`src/rtl/clk_tick_gen.sv`:
```
// 1 s count-enable prescaler plus synchronised, debounced push-button increment pulse.
// Define AUTO_REPEAT_EN to emit repeated increments while the button stays held.
module clk_tick_gen #(
    parameter int DIV_SEC = 50_000_000,
    parameter int DEB_CYC = 500_000,
    parameter int RPT_DLY = 25_000_000,
    parameter int RPT_PER = 10_000_000
) (
    input  logic CLK,
    input  logic RST,
    input  logic CLR,
    input  logic SET_MODE,
    input  logic BTN_IN,
    output logic SEC_EN,
    output logic INC,
    output logic BTN_LVL
);

    localparam int PC_W = (DIV_SEC > 2) ? $clog2(DIV_SEC) : 1;
    localparam int DC_W = (DEB_CYC > 1) ? $clog2(DEB_CYC) : 1;
    localparam logic [PC_W-1:0] PC_LAST = PC_W'(DIV_SEC - 1);
    localparam logic [DC_W-1:0] DC_LAST = DC_W'(DEB_CYC - 1);
    // Illegal parameter sets never produce increments.
    localparam bit PARAMS_OK = (DIV_SEC >= 2) && (DEB_CYC >= 1) && (RPT_DLY >= 1) && (RPT_PER >= 1);

    typedef enum logic [1:0] {IDLE, PRESS_CHK, HELD, REL_CHK} state_t;

    logic [PC_W-1:0] pc_q, pc_d;
    logic            sec_en_q, sec_en_d;
    logic            s1_q, s2_q;
    state_t          state_q, state_d;
    logic [DC_W-1:0] dc_q, dc_d;
    logic            lvl_q, lvl_d;
    logic            inc_q, inc_d;
    logic            press_evt;
    logic            press_any;

    always_comb begin
        pc_d     = pc_q + PC_W'(1);
        sec_en_d = 1'b0;
        if (CLR || SET_MODE) begin
            pc_d = '0;
        end else if (pc_q == PC_LAST) begin
            pc_d     = '0;
            sec_en_d = 1'b1;
        end
    end

    always_comb begin
        state_d   = state_q;
        dc_d      = dc_q;
        lvl_d     = lvl_q;
        press_evt = 1'b0;
        case (state_q)
            IDLE: begin
                if (s2_q) begin
                    state_d = PRESS_CHK;
                    dc_d    = '0;
                end
            end
            PRESS_CHK: begin
                if (!s2_q) begin
                    state_d = IDLE;
                    dc_d    = '0;
                end else if (dc_q == DC_LAST) begin
                    state_d   = HELD;
                    dc_d      = '0;
                    lvl_d     = 1'b1;
                    press_evt = 1'b1;
                end else begin
                    dc_d = dc_q + DC_W'(1);
                end
            end
            HELD: begin
                if (!s2_q) begin
                    state_d = REL_CHK;
                    dc_d    = '0;
                end
            end
            REL_CHK: begin
                // A bounce back to high resumes the hold without a new press event.
                if (s2_q) begin
                    state_d = HELD;
                    dc_d    = '0;
                end else if (dc_q == DC_LAST) begin
                    state_d = IDLE;
                    dc_d    = '0;
                    lvl_d   = 1'b0;
                end else begin
                    dc_d = dc_q + DC_W'(1);
                end
            end
            default: begin
                state_d = IDLE;
                dc_d    = '0;
            end
        endcase
    end

`ifdef AUTO_REPEAT_EN
    localparam int RPT_MAX = (RPT_DLY > RPT_PER) ? RPT_DLY : RPT_PER;
    localparam int RC_W    = (RPT_MAX > 1) ? $clog2(RPT_MAX) : 1;
    localparam logic [RC_W-1:0] RC_DLY_LAST = RC_W'(RPT_DLY - 1);
    localparam logic [RC_W-1:0] RC_PER_LAST = RC_W'(RPT_PER - 1);

    logic [RC_W-1:0] rc_q, rc_d;
    logic            rpt_armed_q, rpt_armed_d;
    logic            rpt_evt;

    // First repeat waits RPT_DLY after HELD entry, later ones RPT_PER apart.
    always_comb begin
        rc_d        = '0;
        rpt_armed_d = 1'b0;
        rpt_evt     = 1'b0;
        if (state_q == HELD && s2_q) begin
            rpt_armed_d = rpt_armed_q;
            if (rc_q == (rpt_armed_q ? RC_PER_LAST : RC_DLY_LAST)) begin
                rpt_evt     = 1'b1;
                rpt_armed_d = 1'b1;
            end else begin
                rc_d = rc_q + RC_W'(1);
            end
        end
    end

    always_ff @(posedge CLK) begin
        if (RST) begin
            rc_q        <= '0;
            rpt_armed_q <= 1'b0;
        end else begin
            rc_q        <= rc_d;
            rpt_armed_q <= rpt_armed_d;
        end
    end

    assign press_any = PARAMS_OK && (press_evt || rpt_evt);
`else
    assign press_any = PARAMS_OK && press_evt;
`endif

    assign inc_d = press_any && SET_MODE;

    always_ff @(posedge CLK) begin
        if (RST) begin
            pc_q     <= '0;
            sec_en_q <= 1'b0;
            s1_q     <= 1'b0;
            s2_q     <= 1'b0;
            state_q  <= IDLE;
            dc_q     <= '0;
            lvl_q    <= 1'b0;
            inc_q    <= 1'b0;
        end else begin
            pc_q     <= pc_d;
            sec_en_q <= sec_en_d;
            s1_q     <= BTN_IN;
            s2_q     <= s1_q;
            state_q  <= state_d;
            dc_q     <= dc_d;
            lvl_q    <= lvl_d;
            inc_q    <= inc_d;
        end
    end

    assign SEC_EN  = sec_en_q;
    assign INC     = inc_q;
    assign BTN_LVL = lvl_q;

endmodule

```
`config.mk`:
```
export PLATFORM = asap7
export DESIGN_NAME = clk_tick_gen
export DESIGN_NICKNAME = d
export VERILOG_FILES = /design/src/rtl/clk_tick_gen.sv
export SDC_FILE = /design/constraint.sdc
export NUM_CORES = 1
export LEC_CHECK = 0
export ABC_AREA = 1
export CAP_MARGIN = 10
export CORE_MARGIN = 1
export CORE_UTILIZATION = 40
export CORNER = TC
export DETAILED_ROUTE_END_ITERATION = 7
export DONT_BUFFER_PORTS = 1
export HOLD_SLACK_MARGIN = 3.0
export PLACE_DENSITY = 0.54
export SETUP_SLACK_MARGIN = 40.0
export SYNTH_ARGS = -nofsm -noshare
export SYNTH_HDL_FRONTEND = slang
export SYNTH_SLANG_ARGS = --single-unit
```
`constraint.sdc`:
```
# times in ps, capacitances in fF
create_clock -name CLK -period 420 [get_ports CLK]
set_input_delay 105 -clock CLK [delete_from_list [all_inputs] [get_ports CLK]]
set_output_delay 105 -clock CLK [all_outputs]
set_load 2 [all_outputs]
```
`asap7_excerpts/config.mk`:
```
# From asap7/config.mk (excerpt)
# The design's config.mk overrides what is set with ?=.
export DONT_USE_CELLS          = *x1p*_ASAP7* *xp*_ASAP7*
export DONT_USE_CELLS          += SDF* ICG*
export IO_PLACER_H             ?= M4
export IO_PLACER_V             ?= M5
export MIN_ROUTING_LAYER       ?= M2
export MIN_CLK_ROUTING_LAYER   ?= M4
export MAX_ROUTING_LAYER       ?= M7
```
`asap7_excerpts/tech.lef`:
```
# From asap7/lef/asap7_tech_1x_201209.lef (excerpt)
LAYER M2
  TYPE ROUTING ;
  DIRECTION HORIZONTAL ;
  WIDTH 0.018 ;
  PITCH 0.045 0.036 ;
END M2
LAYER M3
  TYPE ROUTING ;
  DIRECTION VERTICAL ;
  PITCH 0.036 ;
  WIDTH 0.018 ;
END M3
LAYER M4
  TYPE ROUTING ;
  DIRECTION HORIZONTAL ;
  PITCH 0.048 ;
  WIDTH 0.024 ;
END M4
LAYER M5
  TYPE ROUTING ;
  DIRECTION VERTICAL ;
  PITCH 0.048 ;
  WIDTH 0.024 ;
END M5
LAYER M6
  TYPE ROUTING ;
  DIRECTION HORIZONTAL ;
  PITCH 0.064 ;
  WIDTH 0.032 ;
END M6
LAYER M7
  TYPE ROUTING ;
  DIRECTION VERTICAL ;
  PITCH 0.064 ;
  WIDTH 0.032 ;
  TYPE ROUTING ;
  DIRECTION VERTICAL ;
END M7
# From asap7/lef/asap7sc7p5t_28_R_1x_220121a.lef (excerpt)
SITE asap7sc7p5t
  CLASS CORE ;
  SIZE 0.054 BY 0.270 ;
END asap7sc7p5t
```
`asap7_excerpts/setRC.tcl`:
```
# From asap7/setRC.tcl (excerpt)
# Resistance in kohm and capacitance in fF, per um of wire. Final timing uses extracted values instead.
set_layer_rc -layer M2 -resistance 4.62311E-02 -capacitance 1.84542E-01
set_layer_rc -layer M3 -resistance 3.63251E-02 -capacitance 1.53955E-01
set_layer_rc -layer M4 -resistance 2.03083E-02 -capacitance 1.89434E-01
set_layer_rc -layer M5 -resistance 1.93005E-02 -capacitance 1.71593E-01
set_layer_rc -layer M6 -resistance 1.18619E-02 -capacitance 1.76146E-01
set_layer_rc -layer M7 -resistance 1.25311E-02 -capacitance 1.47030E-01
set_wire_rc -signal -resistance 3.23151E-02 -capacitance 1.73323E-01
set_wire_rc -clock -resistance 5.13971E-02 -capacitance 1.44549E-01
```
`asap7_excerpts/cells.lib`:
```
/* Excerpt of the cell library that the flow read, with its values unchanged. Cells: for some kinds
   of gate, the type with the most total area after synthesis of run 1. Some cells of the worst
   setup path after synthesis of run 1 are included. Some of that path's arcs have their delay
   table, with only the index points near the path's slews and loads. Where several tables fit an
   arc's edges, the slowest sets its delay; tables that set no delay on this path are left out. All
   files have the units and conditions of the first. Other cells, attributes and tables are omitted.
   */
/* asap7/lib/NLDM/asap7sc7p5t_AO_RVT_TT_nldm_211120.lib.gz */
library (asap7sc7p5t_AO_RVT_TT_nldm_211120) {
  delay_model : table_lookup;
  capacitive_load_unit (1,ff);
  leakage_power_unit : "1pW";
  time_unit : "1ps";
  voltage_unit : "1V";
  nom_temperature : 25;
  nom_voltage : 0.7;
  operating_conditions (PVT_0P7V_25C) {
    process : 1;
    temperature : 25;
    voltage : 0.7;
  }
  lu_table_template (delay_template_7x7_x1) {
    variable_1 : input_net_transition;
    variable_2 : total_output_net_capacitance;
  }
  cell (AOI21x1_ASAP7_75t_R) {
    area : 0.11664;
    pin (Y) {
      direction : output;
      function : "(!A1 * !B) + (!A2 * !B)";
      timing () {
        related_pin : "A1";
        timing_sense : negative_unate;
        timing_type : combinational;
        cell_rise (delay_template_7x7_x1) {
          index_1 ("10, 20, 40");
          index_2 ("2.88, 5.76, 11.52");
          values ( \
            "19.7324, 31.0021, 53.3398", \
            "22.2574, 33.635, 56.0495", \
            "27.066, 38.7575, 61.2457" \
          );
        }
      }
    }
    pin (A1) {
      direction : input;
      capacitance : 1.11252;
      rise_capacitance : 1.09883;
      fall_capacitance : 1.11252;
    }
    pin (A2) {
      direction : input;
      capacitance : 0.963289;
      rise_capacitance : 0.963289;
      fall_capacitance : 0.962465;
    }
    pin (B) {
      direction : input;
      capacitance : 1.13437;
      rise_capacitance : 1.13437;
      fall_capacitance : 1.1324;
    }
  }
}
/* asap7/lib/NLDM/asap7sc7p5t_INVBUF_RVT_TT_nldm_220122.lib.gz */
library (asap7sc7p5t_INVBUF_RVT_TT_nldm_211120) {
  lu_table_template (delay_template_7x7_x1) {
    variable_1 : input_net_transition;
    variable_2 : total_output_net_capacitance;
  }
  cell (BUFx6f_ASAP7_75t_R) {
    area : 0.1458;
    pin (Y) {
      direction : output;
      function : "A";
      timing () {
        related_pin : "A";
        timing_sense : positive_unate;
        timing_type : combinational;
        cell_rise (delay_template_7x7_x1) {
          index_1 ("40, 80, 160");
          index_2 ("5.76, 11.52");
          values ( \
            "27.1907, 31.4782", \
            "34.1041, 38.4662", \
            "43.3018, 47.886" \
          );
        }
      }
    }
    pin (A) {
      direction : input;
      capacitance : 1.20287;
      rise_capacitance : 1.20169;
      fall_capacitance : 1.20287;
    }
  }
}
/* asap7/lib/NLDM/asap7sc7p5t_OA_RVT_TT_nldm_211120.lib.gz */
library (asap7sc7p5t_OA_RVT_TT_nldm_211120) {
  lu_table_template (delay_template_7x7_x1) {
    variable_1 : input_net_transition;
    variable_2 : total_output_net_capacitance;
  }
  cell (OAI21x1_ASAP7_75t_R) {
    area : 0.11664;
    pin (Y) {
      direction : output;
      function : "(!A1 * !A2) + (!B)";
      timing () {
        related_pin : "B";
        timing_sense : negative_unate;
        timing_type : combinational;
        when : "(!A1 * A2)";
        cell_fall (delay_template_7x7_x1) {
          index_1 ("20, 40, 80");
          index_2 ("0.72, 1.44, 2.88");
          values ( \
            "12.418, 15.0063, 19.373", \
            "15.9785, 19.4435, 25.0625", \
            "20.6534, 25.3402, 32.9824" \
          );
        }
      }
    }
    pin (A1) {
      direction : input;
      capacitance : 1.1124;
      rise_capacitance : 1.1124;
      fall_capacitance : 1.09705;
    }
    pin (A2) {
      direction : input;
      capacitance : 0.952497;
      rise_capacitance : 0.952497;
      fall_capacitance : 0.952422;
    }
    pin (B) {
      direction : input;
      capacitance : 1.25069;
      rise_capacitance : 1.24855;
      fall_capacitance : 1.25069;
    }
  }
}
/* asap7/lib/NLDM/asap7sc7p5t_SEQ_RVT_TT_nldm_220123.lib */
library (asap7sc7p5t_SEQ_RVT_TT_nldm_220123) {
  lu_table_template (delay_template_7x7) {
    variable_1 : input_net_transition;
    variable_2 : total_output_net_capacitance;
  }
  cell (DFFHQNx1_ASAP7_75t_R) {
    area : 0.2916;
    leakage_power () {
      value : 229.737;
    }
    pin (QN) {
      direction : output;
      function : "IQN";
      timing () {
        related_pin : "CLK";
        timing_sense : non_unate;
        timing_type : rising_edge;
        cell_fall (delay_template_7x7) {
          index_1 ("5, 10, 20");
          index_2 ("2.88, 5.76");
          values ( \
            "58.9449, 71.3712", \
            "60.6831, 73.1098", \
            "63.9543, 76.3841" \
          );
        }
      }
    }
    pin (CLK) {
      direction : input;
      capacitance : 0.474736;
      rise_capacitance : 0.474467;
      fall_capacitance : 0.474736;
    }
    pin (D) {
      direction : input;
      capacitance : 0.558822;
      rise_capacitance : 0.558822;
      fall_capacitance : 0.555706;
    }
    ff (IQN,IQNN) {
      clocked_on : "CLK";
      next_state : "!D";
    }
  }
}
/* asap7/lib/NLDM/asap7sc7p5t_SIMPLE_RVT_TT_nldm_211120.lib.gz */
library (asap7sc7p5t_SIMPLE_RVT_TT_nldm_211120) {
  lu_table_template (delay_template_7x7_x1) {
    variable_1 : input_net_transition;
    variable_2 : total_output_net_capacitance;
  }
  cell (NAND2x1_ASAP7_75t_R) {
    area : 0.08748;
    leakage_power () {
      value : 91.2355;
    }
    pin (Y) {
      direction : output;
      function : "(!A) + (!B)";
      timing () {
        related_pin : "A";
        timing_sense : negative_unate;
        timing_type : combinational;
        cell_rise (delay_template_7x7_x1) {
          index_1 ("20, 40, 80, 160");
          index_2 ("0.72, 1.44");
          values ( \
            "15.7507, 18.7545", \
            "21.3315, 25.3203", \
            "29.1912, 34.8475", \
            "40.4332, 48.1528" \
          );
        }
      }
    }
    pin (A) {
      direction : input;
      capacitance : 0.990183;
      rise_capacitance : 0.990183;
      fall_capacitance : 0.953971;
    }
    pin (B) {
      direction : input;
      capacitance : 0.990331;
      rise_capacitance : 0.988843;
      fall_capacitance : 0.990331;
    }
  }
  cell (NOR2x1_ASAP7_75t_R) {
    area : 0.08748;
    leakage_power () {
      value : 82.0628;
    }
    pin (Y) {
      direction : output;
      function : "(!A * !B)";
      timing () {
        related_pin : "A";
        timing_sense : negative_unate;
        timing_type : combinational;
        cell_fall (delay_template_7x7_x1) {
          index_1 ("20, 40");
          index_2 ("1.44, 2.88, 5.76");
          values ( \
            "16.4268, 21.2972, 30.6636", \
            "21.9899, 28.065, 37.7846" \
          );
        }
      }
      timing () {
        related_pin : "B";
        timing_sense : negative_unate;
        timing_type : combinational;
        cell_fall (delay_template_7x7_x1) {
          index_1 ("10, 20");
          index_2 ("0.72, 1.44, 2.88");
          values ( \
            "9.06089, 11.5417, 16.4448", \
            "11.6821, 14.8341, 19.867" \
          );
        }
      }
    }
    pin (A) {
      direction : input;
      capacitance : 1.00136;
      rise_capacitance : 0.963743;
      fall_capacitance : 1.00136;
    }
    pin (B) {
      direction : input;
      capacitance : 1.01718;
      rise_capacitance : 1.01718;
      fall_capacitance : 1.01471;
    }
  }
}
```
# Cells and area after synthesis of run 1, for the excerpt's cell types
synth_cell_usage:
  columns: ["cell", "n", "area_um2"]
  rows:
  - ["DFFHQNx1", 52, 15.163]
  - ["NOR2x1", 68, 5.949]
  - ["NAND2x1", 67, 5.861]
  - ["AOI21x1", 24, 2.799]
  - ["OAI21x1", 9, 1.050]
  - ["BUFx6f", 1, 0.146]
  - ["other types (20)", 168, 15.324]
  - ["all cells", 389, 46.292]

# Slew, load and delay along the worst setup path after synthesis of run 1
# OpenSTA, ideal clock, no wires.
synth_launch:
  kind: "register to register"
  launch_clock_arrival_ps: 0.0
synth_arcs:
  columns: ["cell", "arc", "edge_in_out", "in_slew_ps", "load_fF", "cell_delay_ps", "out_arrival_ps"]
  rows:
  - ["DFFHQNx1", "CLK->QN", "rise->fall", 0.0, 4.09, 62.4, 62.4]
  - ["NAND2x1", "A->Y", "fall->rise", 42.6, 0.96, 23.2, 85.7]
  - ["NOR2x1", "A->Y", "rise->fall", 23.5, 2.10, 19.7, 105.4]
  - ["NAND2x1", "A->Y", "fall->rise", 22.2, 1.02, 17.6, 123.1]
  - ["NOR2x1", "B->Y", "rise->fall", 18.6, 1.11, 13.0, 136.0]
  - ["AOI21x1", "A1->Y", "fall->rise", 20.2, 8.17, 43.1, 179.1]
  - ["BUFx6f", "A->Y", "rise->rise", 76.2, 9.97, 36.6, 215.7]
  - ["OAI21x1", "B->Y", "rise->fall", 20.7, 0.96, 13.4, 229.2]
  - ["AOI21x1", "A2->Y", "fall->rise", 14.5, 0.56, 12.1, 241.2]
synth_capture:
  arrival_ps: 241.2
  required_time_ps: 398.6
  slack_ps: 157.4

==> flow_summary.json, run 1 <==
{
  "cts-hold-fix-buffers": 0,
  "drc_errors": 0,
  "cts_made_buffers": 5,
  "grt_pass1_vias": 2724,
  "rsz0062_at_grt": "no",
  "yosysUniqueCellTypes": 26,
  "drive_above_1_share": 0.1944,
  "core_um2": 112.6,
  "yosysTopAreaCellShare": 0.3276,
  "dp_hpwl_um": 573.1,
  "cts_root_buf": "BUFx4",
  "stdcell_area_um2": 49.13,
  "cap_violations": 0,
  "rows": 39,
  "slew_viol_final": 0,
  "multi_input_area_um2": 28.14,
  "cts.sinks": 52,
  "ys_ff_latch": 52,
  "total_power_mw": 0.2537,
  "finish.net_count": 395,
  "vdd_drop_max_v": 0.002583,
  "placed_area_um2": 48.01,
  "worstSetupEndpointType": "register",
  "die_area_um2": 162.7,
  "yosysWarnings": 1,
  "area_growth_syn_to_layout_pct": 6.143,
  "htree_num_levels": 2,
  "wl_m2_um": 308,
  "setup_viol": 0,
  "via_per_inst": 5.876,
  "grt_max_degree": 17,
  "clkTransAtPathRegs_ps": 31,
  "gp_congestion": 0.4998,
  "ctsResizeCount": 0,
  "drt-pass1-iter-count": 2,
  "comb_power_share": 0.027,
  "status": "complete, no violations",
  "yosysTopAreaCell": "DFFHQNx1",
  "synth_flop_cell": "DFFHQNx1",
  "finalClockSkew_ps": 4.195,
  "seq_power_share": 0.577,
  "p_sw_mw": 0.05674,
  "async_flop_share": 0,
  "dp_cells": 461,
  "hold_viol": 0,
  "power_leakage_nw": 40.52,
  "clockPowerShare": 0.396,
  "p_int_mw": 0.1969,
  "ant_nets": 0,
  "syn_area_um2": 46.29,
  "cts_tree": "done",
  "synth_area_leaders": "DFFHQNx1, NOR2x1, NAND2x1",
  "fp.dieW_um": 12.76,
  "setup_tns_ps": 0,
  "synth_cells": 389,
  "num_antenna_cells": 0,
  "hold_class": "primary input to register",
  "slew_headroom": 0.6179,
  "required_ps": 469,
  "postCtsSetupBuffers": 0,
  "avgSynthCellArea_um2": 0.1190,
  "ys_seq_area_frac": 0.3276,
  "start_kind": "register",
  "syn_nets": 394,
  "stdcell_count": 469,
  "die_y_um": 12.76,
  "fin_crit_sh": 0.7556,
  "wl_per_cell_um": 1.569,
  "fmax_ghz": 3.151,
  "grt_pass1_wl_um": 1242,
  "m4WireLength_um": 19,
  "worst_pin_slew_ps": 122.3,
  "p_sw_frac": 0.2237,
  "insertion_delay_ps": 60,
  "fillerInstances": 594,
  "track_usage": 0.05889,
  "drt_iter0_drc": 41,
  "grt_remaining_overflow": 0,
  "numPortBuffers": 0,
  "regArea_um2": 15.16,
  "cts_buffer_depth": 2,
  "routed_wl_um": 736,
  "critical_path_class": "register to register",
  "initial_utilization": 0.4112,
  "power_density_nw_per_um2": 5163,
  "io-pin-count": 8,
  "path_max_fanout": 14,
  "vias": 2756,
  "period_minus_slack_ps": 317.3,
  "m3_length_um": 393,
  "crit_arrival_ps": 367
}
area by class of cell:
type / count / area share
Multi-Input combinational cell: 279 / 0.5727
Sequential cell: 52 / 0.3086
Tap cell: 78 / 0.04629
Inverter: 50 / 0.04599
Clock buffer: 7 / 0.02077
Timing Repair Buffer: 2 / 0.003561
Clock inverter: 1 / 0.002077
final timing paths:
| check | from | to | slack (ps) | cells after the start |
|---|---|---|---|---|
| hold / removal | RST | dc_q[15]$_SDFFE_PP0P_ | 32 | 1 |
| setup / recovery | pc_q[0]$_SDFF_PP0_ | pc_q[16]$_SDFF_PP0_ | 103 | 8 |
| setup reg to reg | pc_q[0]$_SDFF_PP0_ | pc_q[16]$_SDFF_PP0_ | 103 | 8 |
| hold reg to reg | s1_q$_SDFF_PP0_ | s2_q$_SDFF_PP0_ | 48 | 1 |
placed cells by master (no fill, tap or decap):
master,instances
NAND2x1,67
AND2x2,28
AO21x1,11
XOR2x2,14
AND4x1,8
INVx4,1
NAND2x2,2
DFFHQNx1,52
NAND3x1,8
BUFx3,2
INVx5,1
AOI21x1,24
OA21x2,12
NOR3x1,3
INVx1,47
AND3x1,9
OR3x1,7
OR4x1,1
OAI21x1,9
XNOR2x1,1
INVx2,2
XNOR2x2,2
BUFx2,1
BUFx24,1
NOR2x1,68
NOR2x2,5
BUFx4,5
cells in the mapped netlist, drive strengths merged (9+ instances only):
library cell / count
NAND2: 69
AO21: 11
OA21: 12
AOI21: 24
INV: 50
NOR2: 73
AND3: 9
XOR2: 14
AND2: 28
OAI21: 9
DFFHQN: 52
cells by family after synthesis:
| group | Yosys count | synth area share |
|---|---|---|
| xor gates and xnor gates | 17 | 0.05921 |
| and+or+nand+nor | 206 | 0.4183 |
| buffers and inverters | 58 | 0.06457 |
| DFF | 52 | 0.3276 |
| AOI/OAI and AO/OA | 56 | 0.1304 |
per-stage QoR:
stage / util / hold WS, ps / worst slack [ps]
finish: 0.4364 / 32.22 / 102.7
global route: 0.4364 / 30.86 / 86.94
CTS: 0.4364 / 31.28 / 99.16
detailed placement: 0.4264 / 49.62 / 99.58
global placement: 0.4264 / 48.09 / 105.0
floorplan: - / 48.86 / 157.4
power groups by stage:
stage | Sequential, mW | Clock (mW) | Combinational (mW)
2_1_floorplan | 0.153 | 0 | 0.00698
3_3_place_gp | 0.153 | 0 | 0.00703
3_5_place_dp | 0.153 | 0 | 0.00698
4_1_cts | 0.146 | 0.102 | 0.00701
5_1_grt | 0.146 | 0.106 | 0.00732
6_report | 0.146 | 0.101 | 0.00687
registers in the layout, summed over array words and instances (netlist names):
name     flops
INC          1
SEC_EN       1
dc_q        19
state_q      2
BTN_LVL      1
s2_q         1
pc_q        26
s1_q         1
critical path, cell delays in order (launching register included):
cell and delay [ps]:
DFFHQNx1 73, NOR2x2 26, NAND2x2 25, NOR2x2 22, NAND2x2 22, NOR2x1 16, AOI21x1 51, BUFx3 43
OA21x2 25
per-layer routing:
layer / GRT usage / share of wire
M2: 0.1266 / 0.42
M3: 0.1297 / 0.53
M4: 0.01263 / 0.026
M5: 0.01555 / 0.020
M6: 0 / 0
M7: 0 / 0
(Power assumes the default switching activity.)
==> run 2, diff against run 1 <==
--- a/config.mk
+++ b/config.mk
@@ -5,7 +5,7 @@
 export SDC_FILE = /design/constraint.sdc
 export NUM_CORES = 1
 export LEC_CHECK = 0
-export ABC_AREA = 1
+export ABC_AREA = 0
 export CAP_MARGIN = 10
 export CORE_MARGIN = 1
 export CORE_UTILIZATION = 40
@@ -13,7 +13,7 @@
 export DETAILED_ROUTE_END_ITERATION = 7
 export DONT_BUFFER_PORTS = 1
 export HOLD_SLACK_MARGIN = 3.0
-export PLACE_DENSITY = 0.54
+export PLACE_DENSITY = 0.56
 export SETUP_SLACK_MARGIN = 40.0
 export SYNTH_ARGS = -nofsm -noshare
 export SYNTH_HDL_FRONTEND = slang
==> constraint.sdc (replaced) <==
# times in ps, capacitances in fF
create_clock -name CLK -period 264 [get_ports CLK]
set_input_delay 66 -clock CLK [delete_from_list [all_inputs] [get_ports CLK]]
set_output_delay 66 -clock CLK [all_outputs]
set_load 2 [all_outputs]
==> flow_summary.json, run 2 <==
{
  "yosysUniqueCellTypes": 32,
  "violations": "negative setup slack",
  "drc_errors": 0,
  "synth_flop_cell": "DFFHQNx1",
  "htree_num_levels": 2,
  "cts_made_buffers": 5,
  "clkTransAtPathRegs_ps": 50,
  "rsz0062_at_grt": "yes",
  "hold_viol": 0,
  "rows": 35,
  "syn_area_um2": 37.31,
  "largestRegisters": "pc_q x26, dc_q x19, state_q x2",
  "cts_root_buf": "BUFx2",
  "track_usage": 0.06677,
  "m3_length_um": 321,
  "stdcell_area_um2": 48.33,
  "initial_utilization": 0.4108,
  "area_growth_syn_to_layout_pct": 29.54,
  "synth_area_leaders": "DFFHQNx1, AND3x1, OR4x1",
  "grt_pass1_vias": 2591,
  "wl_per_cell_um": 1.626,
  "cts_tree": "done",
  "layout_common_cells": "BUFx3, DFFHQNx1, INVx1",
  "async_flop_share": 0,
  "fp.dieW_um": 11.66,
  "hold_class": "primary input to register",
  "drive_above_1_share": 0.4349,
  "vias": 2709,
  "finalClockSkew_ps": 6.066,
  "layout_commonest_cell": "BUFx3",
  "total_power_mw": 0.3989,
  "crit_arrival_ps": 345,
  "synth_cells": 277,
  "dp_hpwl_um": 460.9,
  "ys_ff_latch": 52,
  "syn_nets": 282,
  "num_antenna_cells": 0,
  "setup_ws_ps": -31.68,
  "yosysTopAreaCell": "DFFHQNx1",
  "status": "complete, but fails checks",
  "top_layer": "M5",
  "fin_crit_sh": 1.120,
  "holdWs_ps": 14.11,
  "required_ps": 313,
  "die_area_um2": 135.9,
  "core_um2": 90.83,
  "fmax_ghz": 3.382,
  "gp_congestion": 0.5338,
  "largest_register_ffs": 26,
  "grt_pass1_wl_um": 1187,
  "avgSynthCellArea_um2": 0.1347,
  "worstSetupEndpointType": "register",
  "power_density_nw_per_um2": 8254,
  "placed_area_um2": 43.48,
  "vdd_drop_max_v": 0.002882,
  "ant_nets": 0,
  "finish.net_count": 365,
  "die_y_um": 11.66,
  "cap_violations": 0,
  "m4WireLength_um": 46,
  "yosysWarnings": 1,
  "slew_viol_final": 0,
  "yosysTopAreaCellShare": 0.4064,
  "drt_iter0_drc": 30,
  "synth_most_common_cell": "DFFHQNx1",
  "grt_remaining_overflow": 0,
  "period_minus_slack_ps": 295.7,
  "insertion_delay_ps": 59,
  "wl_m2_um": 322,
  "ys_seq_area_frac": 0.4064,
  "critical_path_class": "register to register",
  "drt-pass1-iter-count": 4,
  "start_kind": "register",
  "fillerInstances": 481,
  "top_register": "pc_q",
  "via_per_inst": 6.285,
  "setup_viol": 19,
  "io-pin-count": 8,
  "path_max_fanout": 9,
  "cts_buffer_depth": 2,
  "routed_wl_um": 701,
  "power_leakage_nw": 51.76,
  "slew_headroom": 0.7523,
  "pre_cts_slack_ps": -25.15,
  "grt_max_degree": 17,
  "numPortBuffers": 0,
  "worst_pin_slew_ps": 79.28,
  "synth_common_cells": "DFFHQNx1, INVx1, AND3x1, OR3x1, OR4x1",
  "cts.sinks": 52,
  "finish.utilization": 0.5321
}
run 2: cell type report:
class,count,area [um^2],share of cell area
flip-flops and latches,52,15.16,0.3137
clock buffers,7,0.8748,0.01810
repair buffers,83,7.625,0.1578
multi-input cells,190,21.30,0.4407
clock inverters,1,0.1021,0.002112
inverters,28,1.225,0.02534
well taps,70,2.041,0.04223
run 2: metal layers:
layer	up-vias	global-route usage
M6	0	0
M7	-	0
M4	10	0.01892
M2	1467	0.1681
M5	0	0.01469
M3	86	0.1243
M1	1146	-
run 2: through the flow:
| stage | TNS (ps) | std cells |
|---|---|---|
| 5_1_grt | -470.7 | 431 |
| 3_3_place_gp | -188.5 | 390 |
| 3_5_place_dp | -195.3 | 390 |
| 2_1_floorplan | -562.8 | 277 |
| 6_report | -279.6 | 431 |
| 4_1_cts | -322.5 | 428 |
run 2: power by group:
group / switching (mW) / leakage [nW] / internal [mW]
Combinational: 0.0120 / 39.1 / 0.0108
Clock: 0.0783 / 1.25 / 0.0632
Sequential: 0.00134 / 11.4 / 0.233
Total: 0.0916 / 51.8 / 0.307
run 2: repair_timing:
item / in CTS / in global routing
setup endpoints to repair: 47 / 49
pin swaps: 41 / 18
hold endpoints to repair: 8 / 0
setup buffers: 23 / 3
hold buffers: 3 / 0
gates resized for setup: 10 / 0
gates cloned: 4 / 0
run 2: worst paths after layout:
path / cells past startpoint / slack (ps) / start / to
max: 6 / -32 / pc_q[0]$_SDFF_PP0_ / pc_q[20]$_SDFF_PP0_
min: 2 / 14 / RST / dc_q[12]$_SDFFE_PP0P_
max reg2reg: 6 / -32 / pc_q[0]$_SDFF_PP0_ / pc_q[20]$_SDFF_PP0_
min reg2reg: 1 / 49 / s1_q$_SDFF_PP0_ / s2_q$_SDFF_PP0_
run 2: critical path, cell delays in order (launching register included):
cell and delay [ps]:
DFFHQNx1 62, OR5x1 52, OR4x1 54, OR3x1 39
BUFx6f 24, XOR2x2 34, AND2x2 19
run 2: cells by family after synthesis:
group / Yosys count / share of synthesized area
xor gates and xnor gates: 9 / 0.03869
and+or+nand+nor: 131 / 0.3365
DFF: 52 / 0.4064
AOI/OAI and AO/OA: 47 / 0.1598
buffers and inverters: 38 / 0.05862
